===== src/rtl/source_detector.sv =====
// Gap-length detector: flags 1s separated by 1, 2 or 3 zeros with a registered 2-bit code.
// Build option SOURCE_OVERLAP_EN: when defined, the closing 1 of a detection also opens the next pattern.
//
// state | meaning
// IDLE  | no 1 seen yet, or last pattern consumed
// ONE   | last sampled bit was 1
// Z1    | one zero since the last 1
// Z2    | two zeros since the last 1
// Z3    | three zeros since the last 1
// ZL    | four or more zeros, gap too long to detect
module source_detector (
  input  logic       clk,
  input  logic       rst,
  input  logic       x,
  output logic [1:0] y
);

  typedef enum logic [2:0] {
    IDLE = 3'd0,
    ONE  = 3'd1,
    Z1   = 3'd2,
    Z2   = 3'd3,
    Z3   = 3'd4,
    ZL   = 3'd5
  } state_t;

`ifdef SOURCE_OVERLAP_EN
  localparam state_t DET_NEXT = ONE;
`else
  localparam state_t DET_NEXT = IDLE;
`endif

  localparam logic [1:0] CODE_NONE = 2'b00;
  localparam logic [1:0] CODE_G1   = 2'b01;
  localparam logic [1:0] CODE_G2   = 2'b10;
  localparam logic [1:0] CODE_G3   = 2'b11;

  state_t     state_q, state_d;
  logic [1:0] y_q, y_d;

  always_comb begin
    state_d = state_q;
    y_d     = CODE_NONE;
    case (state_q)
      IDLE: state_d = x ? ONE : IDLE;
      ONE:  state_d = x ? ONE : Z1;
      Z1: begin
        if (x) begin
          state_d = DET_NEXT;
          y_d     = CODE_G1;
        end else begin
          state_d = Z2;
        end
      end
      Z2: begin
        if (x) begin
          state_d = DET_NEXT;
          y_d     = CODE_G2;
        end else begin
          state_d = Z3;
        end
      end
      Z3: begin
        if (x) begin
          state_d = DET_NEXT;
          y_d     = CODE_G3;
        end else begin
          state_d = ZL;
        end
      end
      ZL:      state_d = x ? ONE : ZL;
      // unused encodings recover to IDLE
      default: state_d = IDLE;
    endcase
  end

  always_ff @(posedge clk or negedge rst) begin
    if (!rst) begin
      state_q <= IDLE;
      y_q     <= CODE_NONE;
    end else begin
      state_q <= state_d;
      y_q     <= y_d;
    end
  end

  assign y = y_q;

endmodule


===== config.mk =====
export PLATFORM = asap7
export DESIGN_NAME = source_detector
export DESIGN_NICKNAME = d
export VERILOG_FILES = /design/src/rtl/source_detector.sv
export SDC_FILE = /design/constraint.sdc
export NUM_CORES = 1
export LEC_CHECK = 0
export ABC_AREA = 0
export BUFFER_PORTS_ARGS = -buffer_cell BUFx2_ASAP7_75t_R
export CAP_MARGIN = 10
export CORE_AREA = 1 1 5.1 5.3
export CORNER = BC
export CTS_CLUSTER_SIZE = 28
export DETAILED_ROUTE_END_ITERATION = 16
export DIE_AREA = 0 0 6.1 6.3
export GPL_ROUTABILITY_DRIVEN = 0
export GPL_TIMING_DRIVEN = 0
export PLACE_DENSITY_LB_ADDON = 0.3
export SYNTH_ARGS = -nofsm -noshare
export SYNTH_HDL_FRONTEND = slang
export SYNTH_SLANG_ARGS = --single-unit

===== constraint.sdc =====
# times in ps, capacitances in fF
create_clock -name clk -period 315 [get_ports clk]
set_clock_uncertainty 20 [all_clocks]
set_input_delay 47.25 -clock clk [delete_from_list [all_inputs] [get_ports clk]]
set_output_delay 47.25 -clock clk [all_outputs]
set_load 3 [all_outputs]

==> metrics.log, run 1 <==
INFO  metric synthDistinctLibCells = 12
INFO  metric worst-slew-pin-transition = 44.6 ps
INFO  metric worst_slew_margin_rel = between 80% and 90%
INFO  metric worstHoldPathType = in -> async
INFO  metric initial_core_util = 22.8%
INFO  metric postSynthRegisterBits = 5
INFO  metric postCtsSetupRepairBufs = 0
INFO  metric core_area = 16.4 um2
INFO  metric synth_warnings = 1
INFO  metric tritoncts = done
INFO  metric number_of_placement_rows = 15
INFO  metric dr_total_vias = 261
INFO  metric ant_nets = 0
INFO  metric synth.yosys.seq_area_share = roughly half
INFO  metric critical_path.top_delay_family = flip-flops
INFO  metric dpl_worst_slack = about 170 ps
INFO  metric drt_iter0_markers = 0
INFO  metric standard_cell_area_after_detailed_placement = 5.09 um2
INFO  metric number_of_port_buffers = 4
INFO  metric post_placement_cell_count = 64
INFO  metric seq_power_share = 35.2%
INFO  metric grt.busiest_layer = M3
INFO  metric first_global_vias = 232
INFO  metric gr-usage-m2 = 3.40%
INFO  metric critical_path.n_buffers_inverters = 2
INFO  metric tns = 0 ps
INFO  metric final_layout_size_suffix_gt1_share = 35.9%
INFO  metric fmaxAchievable = 6470 MHz
INFO  metric antenna_cells = 0
INFO  metric crit_path_end_kind = output port
INFO  metric cts_resized = 0
INFO  metric final-max-slew-violation-count = 0
INFO  metric detail_route.wirelength.m2 = about 21 um
INFO  metric finalSetupViolations = 0
INFO  metric grtUsagem4 = 0.917%
INFO  metric total_switching_power = 36.8 uW
INFO  metric first_pass_iters = 1
INFO  metric netlist_instances = 26
INFO  metric critical_path_peak_fanout = 1
INFO  metric power.static_leakage = 0.00235 uW
INFO  metric run_status = completed
INFO  metric final.period_utilization = 49.1%
INFO  metric pwr-share-comb = 41.3%
INFO  metric area.growth.synth_to_final = 45.5%
INFO  metric n_fill_cell = 82
INFO  metric grt_util_m3 = 3.58%
INFO  metric switching_part_of_the_total = about a third
INFO  metric pwr-share-clk = around a quarter
INFO  metric timing.final.hold_violations = 0
INFO  metric final.min_clock_period = 155 ps
INFO  metric cts-root-to-sink-buffers = 2
INFO  metric grt-ovfl-total = 0
INFO  metric grt_max_degree = 8
INFO  metric grtUsageTotal = 2.08%
INFO  metric design.die.area = around 38 um2
INFO  metric post-route-drc-count = 0
INFO  metric cp.arrival = about 87 ps
INFO  metric pwr_density = 20200 mW/mm2
INFO  metric finalPower = roughly 110 uW
INFO  metric wirelength = 56 um
INFO  metric avgRoutedWirePerCell = 0.812 um
INFO  metric start_kind = flip-flop
INFO  metric cell_internal_pwr = about 73 uW
INFO  metric rsz0062_at_grt = false
INFO  metric dr_wl_m3 = 25 um
INFO  metric clkSlewWorstSetupHoldPaths = approximately 8.4 ps
INFO  metric hpwlAfterDp = 43.8 um
INFO  metric syn_area_per_cell = around 0.14 um2
INFO  metric routed-wl-m4 = 4 um
INFO  metric required_time_of_the_worst_setup_path = 248 ps
INFO  metric post-route-cell-area = 5.45 um2
INFO  metric critical_path_class = reg -> out
INFO  metric cts.sinks = 5
INFO  metric cts_buffers = 3
INFO  metric crit_chain = INVx1 -> BUFx2
INFO  metric htree_levels = 1
INFO  metric clockRootBuffer = BUFx2
INFO  metric timing.final.ws_setup = 160 ps
INFO  metric final_cell_count_no_fill = 69
INFO  metric synthesis.area = between 3 and 4 um2
INFO  metric ios = 5
INFO  metric grt_first_pass_wirelength = between 90 and 100 um
INFO  metric final_net_count = 43
INFO  metric reported_max_cap_violation_count = 0
INFO  metric worst_skew_pair.late_latency = 26 ps
INFO  metric fp.dieW = 6.10 um
INFO  metric avgViaCountPerCell = 3.78
INFO  metric ir_drop = about 3.3 mV
INFO  metric crit_path_top_delay_cell = DFFASRHQNx1
INFO  metric die_h = 6.30 um
INFO  metric slowest_delay = ~38 ps
[stage by stage]
| stage | hold slack (ps) | utilization [%] |
|---|---|---|
| 4_1_cts | 7.57 | 33.2 |
| 6_report | 7.53 | 33.2 |
| 5_1_grt | 6.97 | 33.2 |
| 3_3_place_gp | 27.8 | 31.0 |
| 2_1_floorplan | 10.3 | - |
| 3_5_place_dp | 28.0 | 31.0 |
[power groups by stage]
stage	clock network, uW	logic [uW]	registers (uW)
after CTS	26.0	45.7	38.8
after floorplan	0	39.6	37.9
after global placement	0	45.1	39.1
final	25.9	45.5	38.8
after global routing	27.0	47.5	39.4
after detailed placement	0	45.5	39.1
[layout make-up]
type / instances / area (um2) / area share (%)
Multi-Input combinational cell: 13 / 1.39 / 25.4
Tie cell: 5 / 0.219 / 4.01
Clock buffer: 4 / 0.292 / 5.35
Inverter: 6 / 0.277 / 5.08
Sequential cell: 5 / 1.90 / 34.8
Tap cell: 30 / 0.875 / 16.0
Buffer: 1 / 0.146 / 2.67
Timing Repair Buffer: 5 / 0.365 / 6.68
[registers in the layout, summed over array words and instances, names as in the netlist]
register  cells
state_q       3
y             2
[placed cells by master, fill, tap and decap left out]
master / n
BUFx2: 9
INVx1: 5
DFFASRHQNx1: 5
TIEHIx1: 5
AND3x1: 3
OR3x1: 3
XOR2x2: 2
AOI21x1: 2
BUFx6f: 1
INVx2: 1
OA211x2: 1
AND4x1: 1
NAND2x1: 1
[routing by layer]
metal | share of wire [%] | up-vias
M1 | - | 102
M2 | 38 | 141
M3 | 45 | 14
M4 | 7.1 | 4
M5 | 7.1 | 0
M6 | 0 | 0
M7 | 0 | -
[cell families (layout without fill, tap and decap cells)]
family,count (synthesis),after routing,share of synthesized area (%)
compound gates,3,3,9.34
xor+xnor,2,2,8.56
buf+inv,7,16,11.3
flops,5,5,50.6
other cells,1,5,1.17
simple gates,8,8,19.1
[repair_timing]
item,in CTS,in global routing
setup endpoints to repair,0,0
hold endpoints to repair,5,0
hold buffers,1,0
[synth_stat cells]
library cell  instances  share of area [%]
INVx1                 5                5.8
AOI21x1               2                6.2
OA211x2               1                3.1
AND4x1                1                2.7
NAND2x1               1                2.3
AND3x1                3                7.0
BUFx6f                1                3.9
OR3x1                 3                7.0
TIEHIx1               1                1.2
INVx2                 1                1.6
XOR2x2                2                8.6
DFFASRHQNx1           5                 51
[path summary, 6_finish.rpt]
| kind | from | to | slack (ps) | cells after the start |
|---|---|---|---|---|
| worst min register to register | state_q[0]$_DFF_PN0_ | y[0]$_DFF_PN0_ | 35 | 1 |
| worst max register to register | state_q[2]$_DFF_PN0_ | state_q[0]$_DFF_PN0_ | 173 | 3 |
| min in group clk | x | state_q[2]$_DFF_PN0_ | 10 | 2 |
| worst max-delay path | y[0]$_DFF_PN0_ | y[0] | 160 | 2 |
| max in group asynchronous | rst | y[1]$_DFF_PN0_ | 257 | 2 |
| worst min-delay path | rst | y[0]$_DFF_PN0_ | 8 | 2 |
(Power assumes the default switching activity.)
==> run 2, diff against run 1 <==
==> constraint.sdc (replaced) <==
# times in ps, capacitances in fF
create_clock -name clk -period 160 [get_ports clk]
set_clock_uncertainty 20 [all_clocks]
set_input_delay 24 -clock clk [delete_from_list [all_inputs] [get_ports clk]]
set_output_delay 24 -clock clk [all_outputs]
set_load 3 [all_outputs]
==> run 2 against run 1 <==
  * Flip-flop and latch count unchanged
  * Utilization is 1.8 points higher
  * Die area unchanged
  * Hold slack worse by 4.8 ps
  * Sequential share of layout area fell by 1.8 points
  * Non-clock buffer count grew 4
  * Sequential power rose by 97%
  * Register-to-register slack lost 160 ps
  * Highest routed layer unchanged
==> metrics.log, run 2 (synthesis results as in run 1) <==
INFO  metric power.static_leakage = 0.00252 uW (+7.4%)
INFO  metric dpl_worst_slack = 19.7 ps (-146 ps)
INFO  metric drt_iter0_markers = 0 (unchanged)
INFO  metric min_delay_path_depth = 3
INFO  metric grt_first_pass_wirelength = 94 um (+3.3%)
INFO  metric fmaxAchievable = 7050 MHz
INFO  metric n_fill_cell = 84 (+2.4%)
INFO  metric die_h = 6.30 um (unchanged)
INFO  metric number_of_port_buffers = 4 (unchanged)
INFO  metric worst-r2r-setup-slack = 18 ps (-155 ps)
INFO  metric clockRootBuffer = BUFx2
INFO  metric clkSlewWorstSetupHoldPaths = 9 ps (about the same)
INFO  metric worst_slew_margin_rel = 86.1% (about the same)
INFO  metric most-common-layout-cells = 13 x BUFx2, 5 x INVx1, 5 x DFFASRHQNx1, 5 x TIEHIx1
INFO  metric final.period_utilization = 88.6%
INFO  metric gr-usage-m2 = 3.60% (+0.21 points)
INFO  metric grt-ovfl-total = 0 (unchanged)
INFO  metric final_net_count = 47 (+9.3%)
INFO  metric final_common_cell = BUFx2
INFO  metric critical_path_class = reg -> reg
INFO  metric ant_nets = 0 (unchanged)
INFO  metric run_status = completed
INFO  metric finalPower = 219 uW (+99%)
INFO  metric postLayoutCoreUtil = 35.0% (+1.8 points)
INFO  metric timing.final.ws_setup = 18.2 ps (-142 ps)
INFO  metric grt_max_degree = 8 (unchanged)
INFO  metric post-route-drc-count = 0 (unchanged)
INFO  metric registers.top_by_ff_count = state_q
INFO  metric ios = 5 (unchanged)
INFO  metric ir_drop = 6.42 mV (+94%)
INFO  metric worst_skew_pair.late_latency = 26 ps (about the same)
INFO  metric rsz0062_at_grt = false
INFO  metric grtUsageTotal = 2.16% (+0.077 points)
INFO  metric largest_register_ff_count = 3 (unchanged)
INFO  metric finalSetupViolations = 0 (unchanged)
INFO  metric hpwlAfterDp = 43.8 um (unchanged)
INFO  metric critical_path_peak_fanout = 6 (+5)
INFO  metric antenna_cells = 0 (unchanged)
INFO  metric timing.final.hold_violations = 0 (unchanged)
INFO  metric design.die.area = 38.4 um2 (unchanged)
INFO  metric grtUsagem4 = 0.803% (-0.11 points)
INFO  metric dr_total_vias = 281 (+7.7%)
INFO  metric final-max-slew-violation-count = 0 (unchanged)
INFO  metric htree_levels = 1 (unchanged)
INFO  metric postCtsSetupRepairBufs = 0 (unchanged)
INFO  metric tns = 0 ps (unchanged)
INFO  metric cts_buffers = 3 (unchanged)
INFO  metric avgRoutedWirePerCell = 0.781 um (-3.8%)
INFO  metric avgViaCountPerCell = 3.85 (+1.8%)
INFO  metric final.min_clock_period = ~140 ps
INFO  metric number_of_placement_rows = 15 (unchanged)
INFO  metric pwr_density = 38200 mW/mm2 (+89%)
INFO  metric required_time_of_the_worst_setup_path = 161 ps (-87 ps)
INFO  metric crit_chain = INVx2 -> OA211x2 -> OR3x1
INFO  metric crit_path_end_kind = flip-flop
INFO  metric cts-root-to-sink-buffers = 2 (unchanged)
INFO  metric grt.busiest_layer = M3
INFO  metric core_area = 16.4 um2 (unchanged)
INFO  metric final_layout_size_suffix_gt1_share = 41.9% (+6.0 points)
INFO  metric grt_util_m3 = 3.82% (+0.24 points)
INFO  metric first_global_vias = 250 (+7.8%)
INFO  metric first_pass_iters = 1 (unchanged)
INFO  metric worst_r2r_path_depth = 3 (unchanged)
INFO  metric worst-slew-pin-transition = 44.5 ps (-0.101 ps)
INFO  metric area.growth.synth_to_final = 53.3%
INFO  metric reported_max_cap_violation_count = 0 (unchanged)
INFO  metric wirelength = 57 um (+1.8%)
INFO  metric start_kind = flip-flop
INFO  metric fp.dieW = 6.10 um (unchanged)
INFO  metric tritoncts = done
INFO  metric worstHoldPathType = in -> reg
INFO  metric cts.sinks = 5 (unchanged)
INFO  metric crit_path_top_delay_cell = DFFASRHQNx1
INFO  metric slowest_delay = 56 ps (+19 ps)
INFO  metric cp.arrival = 143 ps (+55 ps)
INFO  metric initial_core_util = 22.8% (unchanged)
run 2: power by group:
part           internal (uW)  switching [uW]
combinational           53.2            38.5
clock                   32.7            18.5
sequential              60.2            16.2
run 2: area by class of cell:
cell class	count	area (um2)	share of cell area [%]
Sequential cell	5	1.90	33.0
Buffer	1	0.146	2.54
Clock buffer	4	0.292	5.08
Tie cell	5	0.219	3.81
Multi-Input combinational cell	13	1.39	24.1
Timing Repair Buffer	9	0.656	11.4
Inverter	6	0.277	4.82
Tap cell	30	0.875	15.2
run 2: repair_timing:
item                      CTS  global route
hold buffers                5             0
hold endpoints to repair    8             0
gates resized for setup     0             0
run 2: worst max-delay path: cells and delay by family, from the launching register on:
| family | cells | cell delay, ps |
|---|---|---|
| flops | 1 | 56 |
| simple gates | 1 | 20 |
| buf+inv | 1 | 11 |
| compound gates | 1 | 29 |
run 2: through the flow:
stage / instances / hold slack, ps / cell area, um2
floorplan: 30 / -12.9 / 3.92
finish: 73 / 2.73 / 5.74
detailed placement: 64 / 4.76 / 5.09
global placement: 64 / 4.57 / 5.09
CTS: 73 / 2.84 / 5.74
global route: 73 / 2.96 / 5.74
run 2: routing by layer:
metal	wire length, um	share of wire [%]	vias to the layer above
M7	0	0	-
M2	23	40	154
M6	0	0	0
M4	2	3.5	4
M3	27	47	13
M1	-	-	110
M5	4	7.0	0
run 2: final timing paths:
| path | endpoint | from |
|---|---|---|
| max in group asynchronous | state_q[0]$_DFF_PN0_ | rst |
| setup reg to reg | state_q[0]$_DFF_PN0_ | state_q[2]$_DFF_PN0_ |
| hold / removal | y[0]$_DFF_PN0_ | x |
| setup / recovery | state_q[0]$_DFF_PN0_ | state_q[2]$_DFF_PN0_ |
| min in group asynchronous | y[0]$_DFF_PN0_ | rst |
| hold reg to reg | y[0]$_DFF_PN0_ | state_q[0]$_DFF_PN0_ |
==> run 3, diff against run 2 <==
==> constraint.sdc (replaced) <==
# times in ps, capacitances in fF
create_clock -name clk -period 140 [get_ports clk]
set_clock_uncertainty 20 [all_clocks]
set_input_delay 21 -clock clk [delete_from_list [all_inputs] [get_ports clk]]
set_output_delay 21 -clock clk [all_outputs]
set_load 3 [all_outputs]
==> run 3 against run 2 <==
  * Clock power up 14%
  * Non-clock buffer count up 2
  * Critical path depth up 1
  * Utilization up 0.98 points
  * Worst setup slack worse by 14 ps
  * Via count down 5.3%
  * Design area up 2.8%
  * First-iteration DRC count up 5
  * Clock-buffer cell count unchanged
  * Hold slack better by 1.3 ps
  * Flip-flop and latch count unchanged
  * Global-route usage about the same
  * Largest power group unchanged
  * Highest routed layer unchanged
==> metrics.log, run 3 (synthesis results as in run 1) <==
INFO  metric grt-ovfl-total = 0 (unchanged)
INFO  metric ir_drop = 7.35 mV (+14%)
INFO  metric clockRootBuffer = BUFx2
INFO  metric ant_nets = 0 (unchanged)
INFO  metric reg2reg_to = state_q[0]$_DFF_PN0_
INFO  metric clkSlewWorstSetupHoldPaths = 9 ps (about the same)
INFO  metric number_of_port_buffers = 4 (unchanged)
INFO  metric dpl_worst_slack = -0.333 ps (-20.0 ps)
INFO  metric dr_wl_m3 = 28 um (+3.7%)
INFO  metric cts_buffers = 3 (unchanged)
INFO  metric hpwlAfterDp = 43.8 um (unchanged)
INFO  metric total_switching_power = 84.3 uW (+15%)
INFO  metric critical_path_peak_fanout = 7 (+1)
INFO  metric number_of_placement_rows = 15 (unchanged)
INFO  metric final_common_cell = BUFx2
INFO  metric rsz0062_at_grt = false
INFO  metric total_area_of_sequential_cells = 1.90 um2 (unchanged)
INFO  metric crit_path_end_kind = flip-flop
INFO  metric critical_path.n_buffers_inverters = 2 (+1)
INFO  metric cell_internal_pwr = 171 uW (+17%)
INFO  metric registers.top_by_ff_count = state_q
INFO  metric start_kind = flip-flop
INFO  metric pwr-share-clk = 22.9% (-0.4 points)
INFO  metric drt_iter0_markers = 5 (+5)
INFO  metric run_status = completed
INFO  metric crit_path_top_delay_cell = DFFASRHQNx1
INFO  metric ios = 5 (unchanged)
INFO  metric worst_r2r_path_depth = 4 (+1)
INFO  metric tritoncts = done
INFO  metric worst_slew_margin_rel = 88.2% (+2.1 points)
INFO  metric fmaxAchievable = 7340 MHz (+4.1%)
INFO  metric first_pass_iters = 2 (+1)
INFO  metric slowest_delay = 41 ps (-15 ps)
INFO  metric detail_route.wirelength.m2 = 24 um (+4.3%)
INFO  metric tns = 0 ps (unchanged)
INFO  metric worst-slew-pin-transition = 37.8 ps (-6.70 ps)
INFO  metric required_time_of_the_worst_setup_path = 133 ps (-28 ps)
INFO  metric finalSetupViolations = 0 (unchanged)
INFO  metric avgRoutedWirePerCell = 0.773 um (-0.96%)
INFO  metric most-common-layout-cells = 14 x BUFx2, 5 x INVx1, 5 x DFFASRHQNx1, 5 x TIEHIx1
INFO  metric pwr-share-comb = 43.7% (+1.9 points)
INFO  metric power.static_leakage = 0.00270 uW (+7.2%)
INFO  metric grt_max_degree = 8 (unchanged)
INFO  metric post-route-drc-count = 0 (unchanged)
INFO  metric initial_core_util = 22.8% (unchanged)
INFO  metric worst-r2r-setup-slack = 4 ps (-14 ps)
INFO  metric routed-wl-m4 = 1 um (-50%)
INFO  metric crit_chain = BUFx6f -> INVx1 -> AND4x1 -> OR3x1
INFO  metric seq_power_share = 33.3% (-1.5 points)
INFO  metric largest_register_ff_count = 3 (unchanged)
INFO  metric avgViaCountPerCell = 3.55 (-7.9%)
INFO  metric worstHoldPathType = in -> async
INFO  metric grtUsageTotal = 2.19% (+0.039 points)
INFO  metric final-max-slew-violation-count = 0 (unchanged)
INFO  metric switching_part_of_the_total = 33.1% (-0.29 points)
INFO  metric fp.dieW = 6.10 um (unchanged)
INFO  metric wirelength = 58 um (+1.8%)
INFO  metric n_fill_cell = 87 (+3.6%)
INFO  metric critical_path_class = reg -> reg
INFO  metric final_layout_size_suffix_gt1_share = 44.4% (+2.6 points)
INFO  metric area.growth.synth_to_final = 57.6%
INFO  metric htree_levels = 1 (unchanged)
INFO  metric timing.final.hold_violations = 0 (unchanged)
INFO  metric reg_to_reg_start = state_q[1]$_DFF_PN0_
INFO  metric cts-root-to-sink-buffers = 2 (unchanged)
INFO  metric final.period_utilization = 97.3% (+8.7 points)
INFO  metric grt_first_pass_wirelength = 97 um (+3.2%)
INFO  metric core_area = 16.4 um2 (unchanged)
INFO  metric dr_total_vias = 266 (-5.3%)
INFO  metric cts_resized = 0 (unchanged)
INFO  metric worst_skew_pair.late_latency = 26 ps (about the same)
INFO  metric antenna_cells = 0 (unchanged)
INFO  metric reported_max_cap_violation_count = 0 (unchanged)
INFO  metric first_global_vias = 252 (+0.80%)
INFO  metric multiInputGateArea = 1.39 um2 (unchanged)
INFO  metric die_h = 6.30 um (unchanged)
INFO  metric cts.sinks = 5 (unchanged)
INFO  metric final.min_clock_period = 136 ps (-5.60 ps)
INFO  metric pwr_density = 43200 mW/mm2 (+13%)
INFO  metric critical_path.top_delay_family = flip-flops
INFO  metric final_net_count = 49 (+4.3%)
INFO  metric design.die.area = 38.4 um2 (unchanged)
INFO  metric cp.arrival = 129 ps (-14 ps)
INFO  metric timing.final.ws_setup = 3.79 ps (-14.4 ps)
[run 3: timing repair]
item,CTS,global route
hold buffers,6,0
setup endpoints to repair,1,0
setup buffers,1,0
hold endpoints to repair,8,0
[run 3: worst reg2reg max path, stage delays in order, from the launching register on]
cell	delay, ps
DFFASRHQNx1	41
BUFx6f	18
INVx1	9
AND4x1	22
OR3x1	13
[run 3: layout make-up]
| class | count | area share (%) |
|---|---|---|
| inverters | 6 | 4.69 |
| clock buffers | 4 | 4.94 |
| flip-flops and latches | 5 | 32.1 |
| multi-input cells | 13 | 23.5 |
| well taps | 30 | 14.8 |
| plain buffers | 1 | 2.47 |
| tie cells | 5 | 3.70 |
| repair buffers | 11 | 13.8 |
[run 3: power by group through the flow]
| stage | sequential [uW] | combinational [uW] | clock (uW) |
|---|---|---|---|
| 2_1_floorplan | 85.2 | 89.2 | 0 |
| 3_3_place_gp | 87.9 | 101 | 0 |
| 3_5_place_dp | 88.0 | 102 | 0 |
| 4_1_cts | 85.1 | 112 | 58.6 |
| 5_1_grt | 86.3 | 116 | 60.6 |
| 6_report | 85.0 | 111 | 58.5 |
[run 3: metrics by stage]
stage / cell area [um2] / cells / total power (uW) / util (%) / hold WS, ps
after floorplan: 3.92 / 30 / 174 / - / -15.9
after global placement: 5.09 / 64 / 189 / 31.0 / 1.57
after detailed placement: 5.09 / 64 / 190 / 31.0 / 1.76
after CTS: 5.90 / 75 / 256 / 36.0 / 4.06
after global routing: 5.90 / 75 / 263 / 36.0 / 4.22
final: 5.90 / 75 / 255 / 36.0 / 4.00
[run 3: routing by layer]
metal	global-route usage (%)	vias up	share of wire [%]
M7	0	-	0
M6	0	0	0
M5	2.61	0	6.9
M4	0.803	2	1.7
M3	3.91	9	48
M2	3.60	141	41
M1	-	114	-
[run 3: worst max path at each step]
stage,from,endpoint,slack (ps),cells past startpoint
CTS,state_q[2]$_DFF_PN0_,state_q[0]$_DFF_PN0_,3,3
detailed placement,state_q[2]$_DFF_PN0_,state_q[0]$_DFF_PN0_,-0.3,3
global route,state_q[2]$_DFF_PN0_,state_q[0]$_DFF_PN0_,0.9,3
global placement,state_q[2]$_DFF_PN0_,state_q[0]$_DFF_PN0_,0.05,3
finish,state_q[1]$_DFF_PN0_,state_q[0]$_DFF_PN0_,4,4
floorplan,state_q[2]$_DFF_PN0_,state_q[0]$_DFF_PN0_,6,3
